==> config.mk <==
export PLATFORM = ihp-sg13g2
export DESIGN_NAME = seg_carry_assembler
export DESIGN_NICKNAME = d
export VERILOG_FILES = /design/src/rtl/seg_carry_assembler.sv
export SDC_FILE = /design/constraint.sdc
export NUM_CORES = 1
export LEC_CHECK = 0
export ABC_AREA = 1
export BUFFER_PORTS_ARGS = -buffer_cell sg13g2_buf_4
export CAP_MARGIN = 20
export CORE_ASPECT_RATIO = 0.75
export CORE_UTILIZATION = 40
export DETAILED_ROUTE_END_ITERATION = 6
export SKIP_LAST_GASP = 1
export SYNTH_ARGS = -nofsm -noshare
export SYNTH_HDL_FRONTEND = slang
export SYNTH_SLANG_ARGS = --single-unit
==> constraint.sdc <==
create_clock -name clk -period 2.5 [get_ports clk]
set_clock_uncertainty 0.2 [all_clocks]
set_input_delay 0.5 -clock clk [delete_from_list [all_inputs] [get_ports clk]]
set_output_delay 0.5 -clock clk [all_outputs]
set_load 0.05 [all_outputs]
==> src/rtl/seg_carry_assembler.sv <==
// Gathers compressor-tree segment sums least-significant first, ripples the
// carry between segments and presents the finished product with a valid/ready handshake.
module seg_carry_assembler #(
    parameter int SEG_W   = 18,
    parameter int SEG_NUM = 8,
    parameter int GROW_W  = 5
) (
    input  logic                      clk,
    input  logic                      rst,
    input  logic                      flush,
    input  logic                      seg_valid,
    output logic                      seg_ready,
    input  logic [SEG_W+GROW_W-1:0]   seg_result,
    output logic                      prod_valid,
    input  logic                      prod_ready,
    output logic [SEG_W*SEG_NUM-1:0]  product,
    output logic                      prod_ovf
);

    localparam int RES_W = SEG_W + GROW_W;
    localparam int SUM_W = RES_W + 1;
    localparam int CAR_W = GROW_W + 1;
    localparam int IDX_W = (SEG_NUM > 1) ? $clog2(SEG_NUM) : 1;
    localparam logic [IDX_W-1:0] LAST_IDX = IDX_W'(SEG_NUM - 1);

    typedef enum logic {COLLECT, HOLD} state_t;

    state_t                     state_q, state_d;
    logic [IDX_W-1:0]           idx_q, idx_d;
    logic [CAR_W-1:0]           carry_q, carry_d;
    logic [SEG_W*SEG_NUM-1:0]   product_q, product_d;
    logic                       valid_q, valid_d;
    logic                       ovf_q, ovf_d;

    logic [SUM_W-1:0]           sum;
    logic                       accept;

    // The sum is one bit wider than a segment result so the incoming carry never truncates.
    assign sum       = {1'b0, seg_result} + {{(SUM_W-CAR_W){1'b0}}, carry_q};
    assign seg_ready = (state_q == COLLECT) && !rst;
    assign accept    = seg_valid && seg_ready && !flush;

    always_comb begin
        state_d   = state_q;
        idx_d     = idx_q;
        carry_d   = carry_q;
        product_d = product_q;
        valid_d   = valid_q;
        ovf_d     = ovf_q;

        if (flush) begin
            state_d = COLLECT;
            idx_d   = '0;
            carry_d = '0;
            valid_d = 1'b0;
            ovf_d   = 1'b0;
        end else if (state_q == HOLD) begin
            if (prod_ready) begin
                state_d = COLLECT;
                idx_d   = '0;
                carry_d = '0;
                valid_d = 1'b0;
                ovf_d   = 1'b0;
            end
        end else if (accept) begin
            for (int s = 0; s < SEG_NUM; s++) begin
                if (idx_q == IDX_W'(s)) begin
                    product_d[s*SEG_W +: SEG_W] = sum[SEG_W-1:0];
                end
            end
            carry_d = sum[SUM_W-1:SEG_W];
            if (idx_q == LAST_IDX) begin
                state_d = HOLD;
                valid_d = 1'b1;
                ovf_d   = |sum[SUM_W-1:SEG_W];
            end else begin
                idx_d = idx_q + IDX_W'(1);
            end
        end
    end

    always_ff @(posedge clk) begin
        if (rst) begin
            state_q   <= COLLECT;
            idx_q     <= '0;
            carry_q   <= '0;
            product_q <= '0;
            valid_q   <= 1'b0;
            ovf_q     <= 1'b0;
        end else begin
            state_q   <= state_d;
            idx_q     <= idx_d;
            carry_q   <= carry_d;
            product_q <= product_d;
            valid_q   <= valid_d;
            ovf_q     <= ovf_d;
        end
    end

    assign product    = product_q;
    assign prod_valid = valid_q;
    assign prod_ovf   = ovf_q;

endmodule
==> results.toml, run 1 <==
[sta]
period_needed_ns = 2.14
tightest_slew_ns = 0.695
rsz0062_at_grt = "false"
final.period_utilization = 0.857
fmax_mhz = 467
slew_headroom = 0.723
slew_violations = 0
hold_slack_ns = 0.0923
setup_viol = 0
drv_fanout = 1
hold_violations = 0
setup-tns-final_ns = 0

[die]
die_w_um = 235
die_h_um = 185
initial_core_util = 0.408
tap-cell-count = 0
ios = 175
die_area_sq_mm = 0.0435
num_rows = 39
fp.coreArea_sq_mm = 0.0294

[power]
switchingPower_mw = 1.03
swShare = 0.160
power_frac_comb = 0.039
p_per_area_mw_per_mm2 = 362
vdd_drop_max_v = 0.00684
pwr-share-clk = 0.428
p_leak_nw = 874
seqPwrFrac = 0.533
intPower_mw = 5.38

[min_path]
hold-path-cell-count = 2
hold_end = "product[0]"
hold_path_class = "input pin to flop"
hold_path.startpoint = "rst"

[synthesis]
synth_comb_area_leader = "compound AO/OA/AOI/OAI gates"
synthMuxAreaShare = 0
ys_types = 25
synth_cells = 650
ys_seq_area_frac = 0.636
yosysTopAreaCell = "dfrbpq_1"
synthXorXnorAreaFrac = 0.0218
synth-simple-area-share = 0.0651
syn_area_sq_mm = 0.0120
ys_seq_elements = 156
yosys-top-cells-area = "dfrbpq_1 64%, o21ai_1 12%, a21oi_1 11%"
avgSynthCellArea_sq_um = 18.5
synth_top_area_share = 0.636
synth_compound_area_frac = 0.231
yosys_warnings = 1

[worst_setup_path]
r2r_end = "product[71]"
reg2reg_slack_ns = 0.36
crit_path_max_fanout = 5
arrival_ns = 2.18
rr_startpoint = "carry_q[0]"
critPathTopFamily = "simple AND/OR/NAND/NOR gates"
crit_required_ns = 2.54
start_kind = "flop"
cp-end-kind = "flop"
rr_worst_depth = 14
critPathKind = "flop to flop"
path_cells = "nand2_2 > o21ai_1 > nand2_2 > nand3_1 > nand3_1 > nand2_2 > nand4_1 > nor3_2 > nand3_1 > buf_4 > nor3_2 > xnor2_1 > buf_1 > a21oi_1"
slowest_stage = "dfrbpq_1"
path_buf_inv = 2
max_stage_delay_ns = 0.21

[clock_network]
htree_levels = 5
cts_tree = "built"
cts-resized-gates = 0
cts_root_buf = "buf_8"
insertion_delay_ns = 0.37
cts-hold-fix-buffers = 0
clk_pin_slew_ns = 0.03
clock-sinks = 156
cts_made_buffers = 49
cts_max_path_buffers = 3
cts_setup_buffers = 0

[drt]
wl_um = 29600
routedWlPerCell_um = 27.2
first_pass_iters = 4
vias_per_cell = 5.30
drt-initial-drc-count = 259
drc = 0
vias = 5767
antenna_left = 0

[finish]
seqCellArea_sq_mm = 0.00764
multi_input_area_sq_mm = 0.00382
drive_above_1_share = 0.236
n_antenna_cell = 0
design_area_sq_mm = 0.0177
area_growth_pct = 47.4
num-fill-cells = 1503
fin_nets = 1114

[global_route]
grt_usage = 0.0909
grt_max_degree = 17
grt_pass1_vias = 6089
grt_pass1_wl_um = 43900
overflow = 0
antenna_found_initial = 0

[placement]
dpl-instance-area_sq_mm = 0.0162
io_buffers = 174
dpl.hpwl_um = 23200
place_congestion = 0.515

[status]
outcome = "complete, but fails checks"
violations = "max-fanout violations"

[job]
cap_violations = 0
==> metal layers <==
metal   share of wire  wire [um]  vias up  track usage
Metal4          0.011        328        0            0
Metal5              0          0        -            0
Metal3           0.50      14700       59        0.165
Metal2           0.49      14500     2601        0.202
Metal1              -          -     3107            -
==> cell usage after synthesis <==
cell type  instances
nor2b_2            1
and2_1             1
nor3_1             6
nand2b_1           8
nor2b_1            2
a21oi_1          150
a21o_1             2
nor2_2             3
xor2_1             6
xnor2_1           12
nor3_2             2
inv_4              1
nand3_1           17
o21ai_1          153
buf_4              1
nand4_1            1
buf_1             51
and3_1             1
nand3b_1           1
tiehi              1
nand2_1           28
inv_1             27
nand2_2            5
dfrbpq_1         156
nor2_1            14
==> power by group through the flow <==
stage               clock network (mW)  registers (mW)  logic (mW)
global placement                     0            3.44       0.246
detailed placement                   0            3.44       0.247
floorplan                            0            3.47       0.103
finish                            2.74            3.42       0.249
CTS                               2.76            3.42       0.248
global route                      2.87            3.42       0.276
==> cells in the final DEF (no fill, tap or decap), drive strengths merged <==
cell type	synthesis	final
buf	52	331
dfrbpq	156	156
tiehi	1	156
o21ai	153	153
a21oi	150	150
nand2	33	33
inv	28	32
nand3	17	17
nor2	17	17
xnor2	12	12
nand2b	8	8
nor3	8	8
xor2	6	6
nor2b	3	3
a21o	2	2
nand4	1	1
nand3b	1	1
and3	1	1
and2	1	1
==> metrics by stage <==
stage | worst slack [ns] | power (mW) | cells | utilization
finish | 0.359 | 6.41 | 1088 | 0.601
global route | 0.0955 | 6.57 | 1088 | 0.601
CTS | 0.334 | 6.43 | 1088 | 0.601
detailed placement | -0.00720 | 3.69 | 1035 | 0.549
global placement | 0.0534 | 3.69 | 1035 | 0.549
floorplan | 0.186 | 3.57 | 805 | -
==> kinds of logic (layout without fill, tap and decap cells) <==
family / after synthesis / count (layout)
buffers and inverters: 80 / 363
xor gates and xnor gates: 18 / 18
and+or+nand+nor: 90 / 90
other: 1 / 156
AOI/OAI and AO/OA: 305 / 305
DFF: 156 / 156
==> registers in the layout, indices dropped and copies added, names as in the netlist <==
signal      cells
product       144
carry_q         6
idx_q           3
prod_ovf        1
prod_valid      1
state_q         1
==> final cells by class <==
cell class	instances	share of cell area
tie	156	0.0640
sequential	156	0.432
clock buffer	49	0.0850
clock inverter	4	0.00123
multi-input combinational	413	0.216
inverter	28	0.00892
timing repair buffer	282	0.193
==> worst max-delay path by stage <==
stage / slack [ns] / start / depth (start not counted) / endpoint
4_1_cts: 0.33 / carry_q[0] / 14 / product[35]
3_5_place_dp: -0.007 / seg_result[0] / 18 / carry_q[4]
2_1_floorplan: 0.19 / seg_result[0] / 16 / carry_q[4]
5_1_grt: 0.1 / carry_q[0] / 17 / carry_q[2]
3_3_place_gp: 0.05 / seg_result[0] / 18 / carry_q[4]
6_report: 0.36 / carry_q[0] / 14 / product[71]
==> worst reg2reg max path, stage by stage (launching register included) <==
cell,delay [ns]
dfrbpq_1,0.21
nand2_2,0.07
o21ai_1,0.16
nand2_2,0.08
nand3_1,0.06
nand3_1,0.14
nand2_2,0.07
nand4_1,0.17
nor3_2,0.11
nand3_1,0.12
buf_4,0.11
nor3_2,0.09
xnor2_1,0.15
buf_1,0.18
a21oi_1,0.09
Power figures use the tool's default switching activity.
==> run 2, diff against run 1 <==
--- a/config.mk
+++ b/config.mk
@@ -8,7 +8,7 @@
 export ABC_AREA = 1
 export BUFFER_PORTS_ARGS = -buffer_cell sg13g2_buf_4
 export CAP_MARGIN = 20
-export CORE_ASPECT_RATIO = 0.75
+export CORE_ASPECT_RATIO = 1.75
 export CORE_UTILIZATION = 40
 export DETAILED_ROUTE_END_ITERATION = 6
 export SKIP_LAST_GASP = 1
==> results.toml, run 2 (same netlist as run 1, synthesis figures left out) <==
[clock_network]
clock-sinks = 156
cts_made_buffers = 49
cts_tree = "built"
cts_max_path_buffers = 3
cts-hold-fix-buffers = 0
cts_setup_buffers = 0
cts_root_buf = "buf_8"
cts-resized-gates = 0
clk_pin_slew_ns = 0.03
htree_levels = 5
insertion_delay_ns = 0.37

[drt]
antenna_left = 0
vias = 5953
wl_um = 29900
metal3_length_um = 13400
wl_metal2_um = 16200
wl_metal4_um = 349
drt-initial-drc-count = 258
vias_per_cell = 5.47
first_pass_iters = 4
routedWlPerCell_um = 27.5
drc = 0

[die]
die_area_sq_mm = 0.0439
num_rows = 60
ios = 175
die_w_um = 166
fp.coreArea_sq_mm = 0.0296
die_h_um = 264
initial_core_util = 0.406
tap-cell-count = 0

[worst_setup_path]
critPathKind = "flop to flop"
crit_required_ns = 2.54
start_kind = "flop"
crit_path_max_fanout = 5
arrival_ns = 2.30
cp-end-kind = "flop"

[power]
p_per_area_mw_per_mm2 = 364
finalPower_mw = 6.43
p_leak_nw = 871
vdd_drop_max_v = 0.00312

[sta]
hold_slack_ns = 0.0708
setup_viol = 0
rsz0062_at_grt = "false"
final.period_utilization = 0.902
fmax_mhz = 443
final.setup.worst_slack_ns = 0.244
slew_headroom = 0.698
period_needed_ns = 2.26
hold_violations = 0
slew_violations = 0
drv_fanout = 1
tightest_slew_ns = 0.758

[finish]
n_antenna_cell = 0
final_core_util = 0.596
area_growth_pct = 46.8
largest_register_ffs = 144
final_common_cell = "buf_4"
drive_above_1_share = 0.231
final_cell_mix = "176 x buf_4, 156 x dfrbpq_1, 156 x tiehi"
num-fill-cells = 1581
stdcell_count = 1089
fin_nets = 1115

[global_route]
grt_pass1_vias = 6101
overflow = 0
antenna_found_initial = 0
grt_usage = 0.0941
grt_pass1_wl_um = 45100
grt_max_degree = 17

[placement]
place_inst = 1036
dpl.hpwl_um = 23000
pre_cts_ws_ns = -0.123
io_buffers = 174
place_congestion = 0.544

[min_path]
hold_path_class = "input pin to flop"

[status]
violations = "max-fanout violations"
outcome = "complete, but fails checks"

[job]
cap_violations = 0
==> run 2: per-layer routing <==
| layer | vias to the layer above | track usage | share of wire |
|---|---|---|---|
| Metal2 | 2750 | 0.241 | 0.54 |
| Metal3 | 81 | 0.147 | 0.45 |
| Metal1 | 3116 | - | - |
| Metal5 | - | 0 | 0.0014 |
| Metal4 | 6 | 0 | 0.012 |
==> run 2: final timing paths <==
path                 from            to  slack, ns  depth (start not counted)
max            carry_q[0]  product[142]       0.24                         14
min                   rst    product[0]       0.07                          2
max reg2reg    carry_q[0]  product[142]       0.24                         14
min reg2reg  product[127]  product[127]       0.10                          2
==> run 2: power by group <==
group          internal [mW]  switching [mW]
combinational         0.0705           0.177
clock                   1.90           0.860
sequential              3.41         0.00887
total                   5.38            1.05
==> run 2: final cells by class <==
class / instances / area, sq um / share of cell area
clock buffer: 49 / 1500 / 0.0853
clock inverter: 4 / 21.8 / 0.00123
inverter: 28 / 158 / 0.00895
multi-input combinational: 413 / 3820 / 0.216
sequential: 156 / 7640 / 0.433
tie: 156 / 1130 / 0.0642
timing repair buffer: 283 / 3360 / 0.190
==> run 2: stage by stage <==
stage | setup TNS (ns) | instance area, sq um
detailed placement | -1.41 | 16100
CTS | 0 | 17600
floorplan | 0 | 13100
global route | 0 | 17600
global placement | -0.0728 | 16100
finish | 0 | 17600
==> run 2: critical path, cell delays in order, from the launching register on <==
cell and delay [ns]:
dfrbpq_1 0.21, nand2_2 0.07, o21ai_1 0.18, nand2_2 0.08, nand3_1 0.06, nand3_1 0.15, nand2_2 0.07, nand4_1 0.16
nor3_2 0.11, nand3_1 0.14, buf_2 0.13, nor2_2 0.09, xnor2_1 0.20, buf_2 0.20, a21oi_1 0.09
==> run 3, diff against run 2 <==
--- a/config.mk
+++ b/config.mk
@@ -11,6 +11,8 @@
 export CORE_ASPECT_RATIO = 1.75
 export CORE_UTILIZATION = 40
 export DETAILED_ROUTE_END_ITERATION = 6
+export RECOVER_POWER = 50
+export REMOVE_ABC_BUFFERS = 1
 export SKIP_LAST_GASP = 1
 export SYNTH_ARGS = -nofsm -noshare
 export SYNTH_HDL_FRONTEND = slang
==> results.toml, run 3 (same netlist as run 1, synthesis figures left out) <==
[placement]
dpl-instance-area_sq_mm = 0.0161
dpl.hpwl_um = 22100
place_congestion = 0.547
io_buffers = 174
place_inst = 1022
pre_cts_ws_ns = -0.0357

[job]
cap_violations = 0

[finish]
final_core_util = 0.558
design_area_sq_mm = 0.0165
drive_above_1_share = 0.0977
final_cell_mix = "225 x buf_1, 156 x dfrbpq_1, 156 x tiehi"
n_antenna_cell = 0
area_growth_pct = 37.7
final_common_cell = "buf_1"
stdcell_count = 1075
largest_register_ffs = 144
fin_nets = 1101

[die]
die_w_um = 166
die_area_sq_mm = 0.0439
tap-cell-count = 0
die_h_um = 264
fp.coreArea_sq_mm = 0.0296
ios = 175
initial_core_util = 0.406
num_rows = 60

[status]
outcome = "complete, but fails checks"
violations = "max-fanout violations"

[power]
finalPower_mw = 6.39
p_per_area_mw_per_mm2 = 386
p_leak_nw = 907
vdd_drop_max_v = 0.00453

[sta]
fmax_mhz = 453
period_needed_ns = 2.21
setup_viol = 0
rsz0062_at_grt = "false"
final.setup.worst_slack_ns = 0.291
tightest_slew_ns = 0.563
drv_fanout = 1
slew_violations = 0
hold_violations = 0
final.period_utilization = 0.883
slew_headroom = 0.776

[clock_network]
cts-hold-fix-buffers = 0
cts_made_buffers = 49
clk_pin_slew_ns = 0.03
insertion_delay_ns = 0.36
cts_root_buf = "buf_8"
clock-sinks = 156
cts_max_path_buffers = 3
cts_setup_buffers = 0
cts-resized-gates = 0
htree_levels = 5
cts_tree = "built"

[worst_setup_path]
crit_path_max_fanout = 5
reg2reg_slack_ns = 0.29
rr_worst_depth = 18
cp-end-kind = "flop"
endpoint = "prod_ovf"
arrival_ns = 2.25
critPathKind = "flop to flop"
crit_required_ns = 2.55
startpoint = "carry_q[0]"
r2r_end = "prod_ovf"
start_kind = "flop"
rr_startpoint = "carry_q[0]"

[global_route]
grt_usage = 0.0890
antenna_found_initial = 0
grt_pass1_wl_um = 43300
grt_max_degree = 17
overflow = 0
grt_pass1_vias = 5933

[drt]
drc = 0
wl_um = 28800
vias = 5753
vias_per_cell = 5.35
routedWlPerCell_um = 26.8
drt-initial-drc-count = 225
antenna_left = 0
first_pass_iters = 4

[min_path]
hold_path.startpoint = "rst"
hold_path_class = "input pin to flop"
hold-path-cell-count = 2
==> run 3: cell count changes in the layout (fill, tap and decap cells not counted), sizes merged <==
cell / change
buf: -14
==> run 3: where the power goes <==
group          switching (mW)  internal [mW]
sequential            0.00800           3.41
combinational           0.159         0.0580
clock                   0.854           1.90
==> run 3: how the worst min path moves through the flow <==
stage	end
6_report	product[0]
5_1_grt	product[0]
4_1_cts	product[0]
3_5_place_dp	product[127]
3_3_place_gp	product[127]
2_1_floorplan	carry_q[3]
==> run 3: per-stage QoR <==
stage,setup TNS (ns),hold slack [ns]
global route,0,0.0667
detailed placement,-0.241,0.0922
floorplan,-30.65,0.0875
finish,0,0.0827
CTS,0,0.0694
global placement,0,0.0838
==> run 3: final cells by class <==
class | count | area, sq um
clock buffer | 49 | 1500
sequential | 156 | 7640
inverter | 28 | 158
multi-input combinational | 413 | 3820
tie | 156 | 1130
clock inverter | 4 | 21.8
fill | 1662 | 13100
timing repair buffer | 269 | 2260
==> run 3: routing by layer <==
layer	wire, um	global-route usage	vias to the layer above
Metal2	15400	0.227	2628
Metal3	13000	0.139	46
Metal4	387	0	0
Metal1	-	-	3079
Metal5	0	0	-
==> run 3: critical path, stage by stage, from the launching register on <==
cell	delay, ns
dfrbpq_1	0.23
nand2_2	0.08
o21ai_1	0.17
nand2_2	0.08
nand3_1	0.07
nand3_1	0.13
nand2_2	0.06
nand4_1	0.14
nor3_2	0.12
nand3_1	0.11
buf_1	0.14
nor2_2	0.09
nand3_1	0.08
buf_1	0.15
nor2_2	0.08
nor2_1	0.05
nand2_1	0.04
nor2_2	0.04
nor2b_2	0.04
